### src/rtl/sonar_pkg.sv
// Shared types and constants for the multi-channel ultrasonic ranging sequencer.
// Holds the FSM state encoding, the per-channel result record and the saturation value.
package sonar_pkg;

    typedef enum logic [2:0] {
        ST_IDLE,
        ST_TRIG,
        ST_WAIT_RISE,
        ST_MEASURE,
        ST_GUARD
    } sonar_state_e;

    typedef struct packed {
        logic        valid;
        logic        timeout;
        logic [29:0] count;
    } sonar_result_t;

    localparam logic [29:0] COUNT_SAT = 30'h3FFF_FFFF;

    function automatic int max_of(input int a, input int b);
        return (a > b) ? a : b;
    endfunction

endpackage

### src/rtl/sonar_sync.sv
// Two-flop synchronizer for a bus of independent asynchronous level signals.
// Each bit is synchronized on its own; there is no bus coherency between bits.
module sonar_sync #(
    parameter int W = 1
) (
    input  logic         clk,
    input  logic         reset_n,
    input  logic [W-1:0] d_i,
    output logic [W-1:0] q_o
);

    logic [W-1:0] meta_q;
    logic [W-1:0] sync_q;

    always_ff @(posedge clk or negedge reset_n) begin
        if (!reset_n) begin
            meta_q <= '0;
            sync_q <= '0;
        end else begin
            meta_q <= d_i;
            sync_q <= meta_q;
        end
    end

    assign q_o = sync_q;

endmodule

### src/rtl/sonar_array.sv
// Round-robin ultrasonic ranging sequencer: triggers one channel at a time, times its
// echo with a shared counter and keeps a {valid, timeout, count} record per channel.
//
// state      | meaning
// -----------+-------------------------------------------------------------
// IDLE       | scan stopped; waits for enable
// TRIG       | trigger[ch] high for TRIG_CYC cycles
// WAIT_RISE  | waiting for echo[ch] to rise, bounded by RISE_TO_CYC
// MEASURE    | counting echo[ch] high cycles, bounded by ECHO_TO_CYC
// GUARD      | crosstalk gap of GUARD_CYC cycles before the next channel
module sonar_array
    import sonar_pkg::*;
#(
    parameter int N_CH        = 4,
    parameter int TRIG_CYC    = 500,
    parameter int RISE_TO_CYC = 50_000,
    parameter int ECHO_TO_CYC = 1_500_000,
    parameter int GUARD_CYC   = 500_000
) (
    input  logic            clk,
    input  logic            reset_n,
    input  logic            enable,
    input  logic [N_CH-1:0] echo,
    output logic [N_CH-1:0] trigger,
    input  logic [7:0]      rd_sel,
    output logic [31:0]     rd_data,
    output logic            scan_done
);

    localparam int CNT_MAX = max_of(max_of(TRIG_CYC, GUARD_CYC), max_of(RISE_TO_CYC, ECHO_TO_CYC));
    localparam int CNT_W   = $clog2(CNT_MAX + 1);
    localparam int CH_W    = (N_CH > 1) ? $clog2(N_CH) : 1;

    sonar_state_e  state_q, state_d;
    logic [CNT_W-1:0] cnt_q, cnt_d;
    logic [CH_W-1:0]  ch_q, ch_d;
    sonar_result_t    res_q [N_CH];

    logic [N_CH-1:0] echo_s;
    logic            echo_cur;
    logic            last_ch;
    logic            guard_done;
    logic            wr_en;
    sonar_result_t   wr_val;

    sonar_sync #(.W(N_CH)) u_echo_sync (
        .clk     (clk),
        .reset_n (reset_n),
        .d_i     (echo),
        .q_o     (echo_s)
    );

    assign echo_cur   = echo_s[ch_q];
    assign last_ch    = (ch_q == CH_W'(N_CH - 1));
    assign guard_done = (cnt_q == CNT_W'(GUARD_CYC - 1));

    always_ff @(posedge clk or negedge reset_n) begin
        if (!reset_n) begin
            state_q <= ST_IDLE;
            cnt_q   <= '0;
            ch_q    <= '0;
        end else begin
            state_q <= state_d;
            cnt_q   <= cnt_d;
            ch_q    <= ch_d;
        end
    end

    // Whole record written in one cycle so a readback never sees a mixed old/new value.
    always_ff @(posedge clk or negedge reset_n) begin
        if (!reset_n) begin
            for (int i = 0; i < N_CH; i++) begin
                res_q[i] <= '0;
            end
        end else if (wr_en) begin
            res_q[ch_q] <= wr_val;
        end
    end

    always_comb begin
        state_d = state_q;
        cnt_d   = cnt_q;
        ch_d    = ch_q;
        wr_en   = 1'b0;
        wr_val  = '0;
        case (state_q)
            ST_IDLE: begin
                if (enable) begin
                    ch_d    = '0;
                    cnt_d   = '0;
                    state_d = ST_TRIG;
                end
            end
            ST_TRIG: begin
                if (cnt_q == CNT_W'(TRIG_CYC - 1)) begin
                    cnt_d   = '0;
                    state_d = ST_WAIT_RISE;
                end else begin
                    cnt_d = cnt_q + CNT_W'(1);
                end
            end
            ST_WAIT_RISE: begin
                // The cycle that detects the rise is itself the first echo-high cycle.
                if (echo_cur) begin
                    cnt_d   = CNT_W'(1);
                    state_d = ST_MEASURE;
                end else if (cnt_q == CNT_W'(RISE_TO_CYC - 1)) begin
                    wr_en          = 1'b1;
                    wr_val.valid   = 1'b1;
                    wr_val.timeout = 1'b1;
                    wr_val.count   = COUNT_SAT;
                    cnt_d          = '0;
                    state_d        = ST_GUARD;
                end else begin
                    cnt_d = cnt_q + CNT_W'(1);
                end
            end
            ST_MEASURE: begin
                if (!echo_cur) begin
                    wr_en          = 1'b1;
                    wr_val.valid   = 1'b1;
                    wr_val.timeout = 1'b0;
                    wr_val.count   = 30'(cnt_q);
                    cnt_d          = '0;
                    state_d        = ST_GUARD;
                end else if (cnt_q == CNT_W'(ECHO_TO_CYC)) begin
                    wr_en          = 1'b1;
                    wr_val.valid   = 1'b1;
                    wr_val.timeout = 1'b1;
                    wr_val.count   = COUNT_SAT;
                    cnt_d          = '0;
                    state_d        = ST_GUARD;
                end else begin
                    cnt_d = cnt_q + CNT_W'(1);
                end
            end
            ST_GUARD: begin
                if (guard_done) begin
                    cnt_d = '0;
                    if (!enable) begin
                        ch_d    = '0;
                        state_d = ST_IDLE;
                    end else if (last_ch) begin
                        ch_d    = '0;
                        state_d = ST_TRIG;
                    end else begin
                        ch_d    = ch_q + CH_W'(1);
                        state_d = ST_TRIG;
                    end
                end else begin
                    cnt_d = cnt_q + CNT_W'(1);
                end
            end
            default: begin
                state_d = ST_IDLE;
                cnt_d   = '0;
                ch_d    = '0;
            end
        endcase
    end

    always_comb begin
        trigger = '0;
        if (state_q == ST_TRIG) begin
            trigger[ch_q] = 1'b1;
        end
        scan_done = (state_q == ST_GUARD) && guard_done && last_ch;
    end

    always_comb begin
        rd_data = '0;
        if (rd_sel < 8'(N_CH)) begin
            rd_data = res_q[rd_sel[CH_W-1:0]];
        end
    end

endmodule

### config.mk
export PLATFORM = ihp-sg13g2
export DESIGN_NAME = sonar_array
export DESIGN_NICKNAME = d
export VERILOG_FILES = /design/src/rtl/sonar_pkg.sv /design/src/rtl/sonar_sync.sv /design/src/rtl/sonar_array.sv
export SDC_FILE = /design/constraint.sdc
export NUM_CORES = 1
export LEC_CHECK = 0
export BUFFER_PORTS_ARGS = -buffer_cell sg13g2_buf_4
export CAP_MARGIN = 0
export CORE_ASPECT_RATIO = 0.8
export CORE_MARGIN = 20
export CORE_UTILIZATION = 29
export DETAILED_ROUTE_END_ITERATION = 6
export GPL_TIMING_DRIVEN = 0
export HOLD_SLACK_MARGIN = 0.06
export SETUP_SLACK_MARGIN = 0.2
export SLEW_MARGIN = 20
export SYNTH_ARGS = -nofsm -noshare
export SYNTH_HDL_FRONTEND = slang
export SYNTH_SLANG_ARGS = --single-unit
### constraint.sdc
create_clock -name clk -period 2.25 [get_ports clk]
set_input_delay 0.45 -clock clk [delete_from_list [all_inputs] [get_ports clk]]
set_output_delay 0.45 -clock clk [all_outputs]
set_load 0.005 [all_outputs]
==> results of run 1 <==
-- cells in the final DEF, fill, tap and decap left out, types with 2 or more instances in the layout --
master,n
xnor2_1,9
a221oi_1,4
buf_4,65
a21oi_1,17
buf_8,42
nand4_1,8
nor2b_1,28
nand2_1,24
buf_16,16
inv_1,10
nand3_1,10
or4_1,2
mux4_1,24
nor2_1,14
nand2_2,2
xor2_1,5
nor3_1,12
nor4_2,4
mux2_1,92
nand2b_1,18
and4_1,5
buf_1,64
nor4_1,7
a22oi_1,2
a21o_1,4
buf_2,27
and3_1,4
dfrbpq_1,126
or2_1,8
o21ai_1,14
and2_1,12
-- worst paths after layout --
path,from,to,slack (ns),cells past startpoint
worst max-delay path,ch_q[1],res_q[20],0.28,13
worst min-delay path,echo[1],u_echo_sync.meta_q[1],0.18,1
worst max register to register,ch_q[1],res_q[20],0.28,13
worst min register to register,u_echo_sync.meta_q[2],u_echo_sync.q_o[2],0.19,0
max in group asynchronous,reset_n,res_q[37],0.99,5
min in group asynchronous,reset_n,res_q[92],0.46,2
-- cell usage after synthesis --
cell type  number
o21ai_1        14
buf_1          29
and2_1         12
nor3_1         12
xor2_1          5
nand2b_1       18
or4_1           2
buf_8           7
mux4_1         24
nand3_1        10
buf_4           9
nor2b_1        29
nor4_2          2
a22oi_1         2
nand4_1         8
a221oi_1        4
nand2_2         1
a21oi_2         1
or2_1           8
and3_1          4
xnor2_1         9
buf_2          14
dfrbpq_1      126
a21oi_1        17
a21o_1          4
nor4_1          9
mux2_1         92
nand2_1        25
and4_1          5
nor2_1         15
inv_1           9
-- repair_timing --
action | CTS | global route
gates resized for setup | 20 | 19
setup buffers | 2 | 7
endpoints found under the setup margin | 102 | 76
pin swaps | 2 | 5
-- metrics by stage --
step / hold slack (ns) / power, mW / area, µm² / worst slack, ns / TNS (ns)
after CTS: 0.1605 / 7.330 / 14200 / 0.1706 / 0
after global placement: 0.1843 / 4.301 / 12270 / -0.09913 / -0.9483
after global routing: 0.1427 / 7.554 / 14340 / 0.1468 / 0
after floorplan: 0.1836 / 4.067 / 11560 / 0.2373 / 0
after detailed placement: 0.1842 / 4.351 / 12620 / -0.2601 / -4.892
final: 0.1779 / 7.338 / 14340 / 0.2840 / 0
-- layout make-up --
class / instances / share of cell area, %
plain buffers: 59 / 4.568
clock buffers: 49 / 10.49
clock inverters: 2 / 0.07592
inverters: 9 / 0.3543
multi-input cells: 332 / 33.03
flip-flops and latches: 126 / 43.05
repair buffers: 106 / 8.440
-- kinds of logic (layout without fill, tap and decap cells) --
group           count (synthesis)  in the layout  synth area share [%]
simple gates                  160            160                 12.89
flops                         126            126                 53.41
mux                           116            116                 22.35
buf+inv                        68            225                 5.903
compound gates                 42             42                 3.689
xor+xnor                       14             14                 1.758
-- power by group through the flow --
| stage | combinational [mW] | sequential [mW] | clock, mW |
|---|---|---|---|
| floorplan | 0.694 | 3.37 | 0 |
| global placement | 0.911 | 3.39 | 0 |
| detailed placement | 0.960 | 3.39 | 0 |
| CTS | 0.979 | 3.37 | 2.98 |
| global route | 1.08 | 3.38 | 3.09 |
| finish | 0.998 | 3.37 | 2.97 |
-- per-layer routing --
| metal | vias to the layer above | part of all wire (%) | track usage [%] |
|---|---|---|---|
| Metal2 | 2109 | 49 | 11.83 |
| Metal4 | 5 | 1.7 | 0.007537 |
| Metal5 | - | 0.11 | 0 |
| Metal3 | 89 | 49 | 9.522 |
| Metal1 | 2301 | - | - |
-- sequential cells by signal, indices dropped and copies added, names as in the netlist --
register            flops
res_q                  92
u_echo_sync.meta_q      4
state_q                 3
u_echo_sync.q_o         4
ch_q                    2
cnt_q                  21
==> flow_metrics.tcl, run 1 <==
set metrics [dict create \
    status "complete, but fails checks" \
    violations "fanout limit" \
    rsz0062_at_grt "yes" \
    switching_share_pct 19.64 \
    cts_buffer_depth 3 \
    synth.area.top_cells "dfrbpq_1 53%, mux2_1 14%, mux4_1 7.9%, nor2b_1 2.3%, buf_1 1.8%" \
    power_frac_seq_pct 45.9 \
    nets 698 \
    cp_top_family "buffers and inverters" \
    internal-power_mw 5.895 \
    ys.warnings.count 1 \
    wl_per_cell_um 33.53 \
    grt_usage_pct 5.290 \
    vias 4504 \
    cp_slowest_cell "mux4_1" \
    layout.cells.non_filler 683 \
    cts_buffers 49 \
    combinationalPowerShare_pct 13.6 \
    initial_core_util_pct 29.84 \
    cts_sinks 126 \
    fillers 2330 \
    p_sw_mw 1.441 \
    ys_seq_elements 126 \
    synth.largest_area_cell "dfrbpq_1" \
    cts_tree "done" \
    netlist_instances 526 \
    synth-seq-area-share_pct 53.41 \
    drive_gt1_share_pct 23.43 \
    drt-total-wl_um 22900 \
    gp_congestion 0.4840 \
    critPathMaxFanout 8 \
    synthDistinctLibCells 31 \
    grt.overflow.total 0 \
    path_buf_inv 8 \
    p_leak_nw 1643 \
    period_needed_ns 1.966 \
    hold_viol_final 0 \
    setup-violations-final 0 \
    path_class "reg -> reg" \
    ir_drop_mv 9.403 \
    clk_pin_slew_worst_paths_ns 0.02 \
    yosysTopAreaCellShare_pct 53.41 \
    pwr_density_cell_mw_per_mm2 511.7 \
    post_synth.cell_area_avg_um2 21.97 \
    die_y_um 218.6 \
    grt_max_degree 17 \
    drv_fanout 1 \
    path_cells "buf_2, mux4_1, buf_4, nor4_2, and4_1, buf_2, buf_8, buf_4, o21ai_1, buf_8, buf_4, buf_4, mux2_1" \
    drtPass1Iterations 4 \
    taps 0 \
    die_area_mm2 0.05753 \
    slew_headroom_pct 83.00 \
    metal3_length_um 11280 \
    syn-num-nets 541 \
    dp_hpwl_um 16670 \
    ioPinCount 52 \
    endpoint_kind "flip-flop" \
    metal2_length_um 11210 \
    fin_skew_ns 0.01289 \
    critPathMaxStageDelay_ns 0.24 \
    grt_antenna_before_repair 0 \
    hp-class "in -> reg" \
    vias_per_cell 6.594 \
    seq_area_mm2 0.006173 \
    htree_num_levels 5 \
    crit_arrival_ns 2.21 \
    worst_ep_required_time_ns 2.50 \
    cp-start-kind "flip-flop" \
    p_clk_share_pct 40.5 \
    postCtsHoldBufs 0 \
    areaGrowthSynthToFinish_pct 24.07 \
    fmax_ghz 0.5086 \
    utilization_pct 37.03 \
    multi_input_area_mm2 0.004736 \
    die-width_um 263.2 \
    slew_violations 0 \
    grt_pass1_wl_um 34590 \
    grt_pass1_vias 4846 \
    ant_nets 0 \
    routed-wl-metal4_um 385 \
    tightest_slew_ns 0.4264 \
    dp_cells 623 \
    drt_iter0_markers 252 \
    maxCapViolCount 0 \
    num_rows 46 \
    timing.final.crit_share_pct 87.38 \
    syn_area_mm2 0.01156 \
    core-area_mm2 0.03873 \
    drc_errors 0 \
    port_buffers 49 \
    clk_latency_ns 0.37 \
    root_buffer "buf_8" \
    cpMostUsedCell "buf_4" \
    diodes 0 \
]
Power figures use the tool's default switching activity.
==> run 2, diff against run 1 <==
==> constraint.sdc (replaced) <==
create_clock -name clk -period 2.1 [get_ports clk]
set_input_delay 0.42 -clock clk [delete_from_list [all_inputs] [get_ports clk]]
set_output_delay 0.42 -clock clk [all_outputs]
set_load 0.005 [all_outputs]
==> run 2 against run 1 <==
Effect of this change: the flow still finishes with violations (fanout limit); die area stayed put; clock skew decreased by 0.0067 ns; hold slack got worse by 0.033 ns.
==> flow_metrics.tcl, run 2 (synthesis results as in run 1) <==
set metrics [dict create \
    status "complete, but fails checks" \
    violations "fanout limit" \
    root_buffer "buf_8" \
    ant_nets 0 \
    power_frac_seq_pct 45.6 \
    r2r_slack_ns 0.23 \
    cts_buffer_depth 3 \
    cts_buffers 49 \
    drive_gt1_share_pct 25.59 \
    reg2reg_depth 16 \
    taps 0 \
    die_y_um 218.6 \
    fin_skew_ns 0.006210 \
    ioPinCount 52 \
    stdcell_area_mm2 0.01497 \
    largestRegisters "res_q: 92 flops, cnt_q: 21 flops" \
    pwr_density_cell_mw_per_mm2 529.1 \
    placed_cell_area_mm2 0.01261 \
    endpoint_kind "output port" \
    drv_fanout 1 \
    crit_path_end "scan_done" \
    clk_latency_ns 0.36 \
    cts_tree "done" \
    utilization_pct 38.65 \
    tightest_slew_ns 0.3100 \
    max_flop_register "res_q" \
    setup-violations-final 0 \
    wl_per_cell_um 32.18 \
    grt_pass1_vias 4878 \
    worst_ep_required_time_ns 1.68 \
    slew_violations 0 \
    reg2reg_from "cnt_q[0]" \
    nets 730 \
    p_clk_share_pct 40.0 \
    drc_errors 0 \
    areaGrowthSynthToFinish_pct 29.51 \
    gp_congestion 0.4845 \
    grt_antenna_before_repair 0 \
    die_area_mm2 0.05753 \
    grt_pass1_wl_um 34970 \
    mostFrequentLayoutCell "dfrbpq_1" \
    critPathMaxFanout 5 \
    initial_core_util_pct 29.84 \
    rsz0062_at_grt "yes" \
    p_leak_nw 1617 \
    drt_iter0_markers 138 \
    drt-total-wl_um 23010 \
    multi_input_area_mm2 0.004795 \
    final_cell_mix "125 x dfrbpq_1, 92 x mux2_1, 83 x buf_1" \
    hold_viol_final 0 \
    switching_share_pct 19.47 \
    htree_num_levels 5 \
    fillers 2289 \
    dp_hpwl_um 16160 \
    grt_usage_pct 5.306 \
    drtPass1Iterations 4 \
    port_buffers 49 \
    internal-power_mw 6.377 \
    combinationalPowerShare_pct 14.4 \
    cts_sinks 126 \
    path_class "reg -> out" \
    fmax_ghz 0.5146 \
    seq_area_mm2 0.006174 \
    core-area_mm2 0.03873 \
    crit_arrival_ns 1.52 \
    p_sw_mw 1.542 \
    grt.overflow.total 0 \
    grt_max_degree 17 \
    die-width_um 263.2 \
    timing.final.crit_share_pct 92.53 \
    maxCapViolCount 0 \
    hp-class "in -> reg" \
    largest_register_ffs 92 \
    min_from "echo[1]" \
    ir_drop_mv 7.252 \
    period_needed_ns 1.943 \
    critPathLaunch "cnt_q[0]" \
    num_rows 46 \
    cp-start-kind "flip-flop" \
    postCtsHoldBufs 0 \
    vias 4544 \
    r2r_end "res_q[3]" \
    vias_per_cell 6.355 \
    slew_headroom_pct 87.64 \
    clk_pin_slew_worst_paths_ns 0.02 \
    diodes 0 \
]
-- run 2: metal layers --
metal	global-route usage, %	wire, µm	vias to the layer above
Metal1	-	-	2371
Metal3	9.611	11270	93
Metal4	0	615	0
Metal5	0	0	-
Metal2	11.80	11120	2080
-- run 2: worst min-delay path by stage --
stage                                  endpoint  cells past startpoint
after floorplan              u_echo_sync.q_o[0]                      0
after global placement       u_echo_sync.q_o[2]                      0
after detailed placement     u_echo_sync.q_o[1]                      0
after CTS                 u_echo_sync.meta_q[1]                      1
after global routing      u_echo_sync.meta_q[0]                      1
final                     u_echo_sync.meta_q[1]                      1
-- run 2: worst max-delay path, cell delays in order, from the launching register on --
cell and delay, ns:
dfrbpq_2 0.18, buf_8 0.07, buf_16 0.06, nand4_1 0.11, buf_1 0.11, nor4_2 0.16
nand4_1 0.16, buf_4 0.12, nor2_2 0.09, buf_8 0.09
-- run 2: area by class of cell --
class	count	share of cell area, %
Sequential cell	126	41.25
Multi-Input combinational cell	332	32.04
Inverter	9	0.3273
Timing Repair Buffer	138	11.48
Clock inverter	2	0.07273
Buffer	59	4.788
Clock buffer	49	10.05
-- run 2: power groups by stage --
| stage | clock network, mW | registers (mW) | logic, mW |
|---|---|---|---|
| finish | 3.17 | 3.61 | 1.14 |
| global route | 3.31 | 3.62 | 1.25 |
| CTS | 3.19 | 3.61 | 1.07 |
| detailed placement | 0 | 3.63 | 1.03 |
| global placement | 0 | 3.63 | 0.978 |
| floorplan | 0 | 3.61 | 0.744 |
-- run 2: stage by stage --
step	setup WS [ns]	setup TNS, ns	total power, mW	hold slack [ns]	cells
final	0.1568	0	7.920	0.1447	715
after floorplan	0.3163	0	4.358	0.1836	526
after global routing	0.03381	0	8.188	0.1150	715
after detailed placement	-0.2896	-13.81	4.661	0.1842	622
after global placement	0.007432	0	4.611	0.1850	575
after CTS	0.2025	0	7.871	0.1280	690
-- run 2: what timing repair did --
item | 4_1_cts | 5_1_grt
pin swaps | 8 | 14
endpoints found under the setup margin | 120 | 96
cloned | 0 | 0
resized for setup | 45 | 39
setup buffers | 17 | 25
==> run 3, diff against run 2 <==
--- a/config.mk
+++ b/config.mk
@@ -17,4 +17,5 @@
 export SLEW_MARGIN = 20
 export SYNTH_ARGS = -nofsm -noshare
 export SYNTH_HDL_FRONTEND = slang
+export SYNTH_HIERARCHICAL = 1
 export SYNTH_SLANG_ARGS = --single-unit
==> run 3 against run 2 <==
Effect of this change: the flow still finishes with violations (fanout limit); sequential share of layout area increased by 0.74 points; design area decreased by 1.8%; register-to-register slack improved by 0.05 ns; critical path depth decreased by 3; via count increased by 9.4%; synthesized area increased by 2.4%; sequential cell count unchanged; synthesized cell count increased by 17%; combinational power increased by 19%; die area increased by 2.0%; critical endpoint is now rd_data[4]; largest cell class unchanged; highest routed layer unchanged.
==> flow_metrics.tcl, run 3 <==
set metrics [dict create \
    areaGrowthSynthToFinish_pct 24.26 \
    yosysTopAreaCellShare_pct 52.18 \
    setup-violations-final 0 \
    cp-start-kind "input port" \
    cp_num_cells 6 \
    gr-max-usage-layer "Metal2" \
    wl_per_cell_um 32.67 \
    ys_seq_elements 126 \
    synth_most_common_cell "dfrbpq_1" \
    die-width_um 265.8 \
    grt_antenna_before_repair 0 \
    max_flop_register "res_q" \
    fin_ws_ns 0.2633 \
    die_area_mm2 0.05866 \
    ys.warnings.count 4 \
    cpMostUsedCell "buf_4" \
    core-area_mm2 0.04008 \
    ioPinCount 52 \
    metal4_usage_pct 0 \
    largest_register_ffs 92 \
    hold-path-endpoint "u_echo_sync/meta_q[0]" \
    cts_buffer_depth 3 \
    largestRegisters "res_q: 92 flops, cnt_q: 21 flops" \
    hold_depth 1 \
    endpoint_kind "output port" \
    synth.area.top_cells "dfrbpq_1 52%, mux4_1 7.7%, mux2_1 6.0%, a22oi_1 4.6%, inv_1 3.5%" \
    drt_iter0_markers 199 \
    drtPass1Iterations 4 \
    r2r_end "res_q[17]" \
    r2r_slack_ns 0.28 \
    tightest_slew_ns 0.5860 \
    cp_slowest_cell "mux4_1" \
    path_buf_inv 4 \
    critPathMaxStageDelay_ns 0.29 \
    clk_latency_ns 0.37 \
    cts_sinks 126 \
    routed-wl-metal4_um 250 \
    fmax_ghz 0.5445 \
    ant_nets 0 \
    period_needed_ns 1.837 \
    hp-class "in -> reg" \
    initial_core_util_pct 29.52 \
    synthDistinctLibCells 38 \
    netlist_instances 613 \
    slew_violations 0 \
    path_class "in -> out" \
    synth.largest_area_cell "dfrbpq_1" \
    status "complete, but fails checks" \
    min_from "echo[0]" \
    metal3_usage_pct 10.45 \
    cts_tree "done" \
    pwr_density_cell_mw_per_mm2 573.0 \
    cts_buffers 49 \
    place_worst_setup_slack_ns -0.1748 \
    num_rows 47 \
    grt_max_degree 17 \
    path_cells "buf_2, buf_1, buf_4, mux4_1, nor2b_1, buf_4" \
    taps 0 \
    rsz0062_at_grt "no" \
    critPathMaxFanout 8 \
    vias 4971 \
    reg2reg_from "cnt_q[1]" \
    p_leak_nw 1702 \
    diodes 0 \
    port_buffers 48 \
    mostFrequentLayoutCell "dfrbpq_1" \
    clk_pin_slew_worst_paths_ns 0.03 \
    syn_area_mm2 0.01183 \
    slew_headroom_pct 76.63 \
    syn-num-nets 628 \
    root_buffer "buf_8" \
    tns_ns 0 \
    maxCapViolCount 0 \
    htree_num_levels 5 \
    ys.flop_type "dfrbpq_1" \
    crit_arrival_ns 1.42 \
    violations "fanout limit" \
    worst_ep_required_time_ns 1.68 \
    grt_pass1_wl_um 38030 \
    grt_usage_pct 5.691 \
    use_metal2_pct 12.48 \
    ir_drop_mv 12.84 \
    hold_viol_final 0 \
    synth-seq-area-share_pct 52.18 \
    timing.final.crit_share_pct 87.46 \
    metal3_length_um 12760 \
    synth_common_cells "126 x dfrbpq_1, 77 x inv_1, 50 x a22oi_1, 39 x mux2_1, 38 x nor2_1" \
    nets 789 \
    grt_pass1_vias 5371 \
    vias_per_cell 6.422 \
    fin_skew_ns 0.009456 \
    drc_errors 0 \
    dp_hpwl_um 18380 \
    final_cell_mix "126 x dfrbpq_1, 79 x inv_1, 73 x buf_1" \
    drt-total-wl_um 25290 \
    metal2_length_um 12280 \
    drive_gt1_share_pct 21.58 \
    drv_fanout 1 \
    cp_top_family "buffers and inverters" \
    die_y_um 220.7 \
    reg2reg_depth 12 \
    post_synth.cell_area_avg_um2 19.30 \
    gp_congestion 0.4727 \
    postCtsHoldBufs 0 \
    p_total_mw 8.424 \
    grt.overflow.total 0 \
]
==> run 3: changes by cell type after synthesis, sizes merged, moves of 4 or more <==
cell	previous run	this run
nand3b	0	4
mux2	92	39
nor2b	29	25
a22oi	2	50
inv	9	77
nor2	15	39
or3	0	5
==> run 3: logic make-up (layout without fill, tap and decap cells) <==
family / after synthesis / after routing / share of synthesized area, %
and+or+nand+nor: 186 / 186 / 14.66
DFF: 126 / 126 / 52.18
AOI/OAI and AO/OA: 88 / 88 / 7.775
muxes: 63 / 63 / 13.71
xor gates and xnor gates: 15 / 15 / 1.841
buffers and inverters: 135 / 296 / 9.831
==> run 3: worst register-to-register path, delay by kind of cell, from the launching register on <==
| family | cells | stage delay [ns] |
|---|---|---|
| AOI/OAI and AO/OA | 3 | 0.37 |
| buffers and inverters | 6 | 0.70 |
| DFF | 1 | 0.18 |
| and+or+nand+nor | 3 | 0.45 |
==> run 3: routing by layer <==
metal	vias to the layer above	share of wire [%]
Metal1	2549	-
Metal2	2370	49
Metal3	52	50
Metal4	0	0.99
Metal5	-	0
==> run 3: what timing repair did <==
action                                  CTS  global route
endpoints found under the setup margin   92            86
resized for setup                        22            21
setup buffers                             9             4
pin swaps                                 4             7
==> run 3: where the power goes <==
group,total (mW),internal [mW],switching [mW]
logic,1.36,0.633,0.727
registers,3.87,3.75,0.122
clock network,3.19,2.26,0.936
==> run 3: worst max-delay path by stage <==
stage	from	endpoint	slack, ns
3_5_place_dp	rd_sel[0]	rd_data[25]	-0.17
6_report	rd_sel[0]	rd_data[4]	0.26
3_3_place_gp	rd_sel[0]	rd_data[6]	-0.06
4_1_cts	cnt_q[1]	scan_done	0.20
5_1_grt	cnt_q[1]	scan_done	0.19
2_1_floorplan	rd_sel[0]	rd_data[22]	0.32
==> run 3: layout make-up <==
| class | instances | area (µm²) |
|---|---|---|
| Fill cell | 2453 | 25380 |
| Sequential cell | 126 | 6173 |
| Multi-Input combinational cell | 352 | 4580 |
| Clock buffer | 49 | 1504 |
| Timing Repair Buffer | 110 | 1265 |
| Buffer | 58 | 751.2 |
| Inverter | 77 | 419.1 |
| Clock inverter | 2 | 10.89 |
==> run 3: per-stage QoR <==
| stage | hold slack, ns | utilization [%] | area (µm²) | std cells |
|---|---|---|---|---|
| global placement | 0.1849 | 31.26 | 12530 | 661 |
| detailed placement | 0.1842 | 32.15 | 12890 | 710 |
| CTS | 0.1282 | 36.27 | 14540 | 770 |
| floorplan | 0.1836 | - | 11830 | 613 |
| global route | 0.1158 | 36.68 | 14700 | 774 |
| finish | 0.1426 | 36.68 | 14700 | 774 |
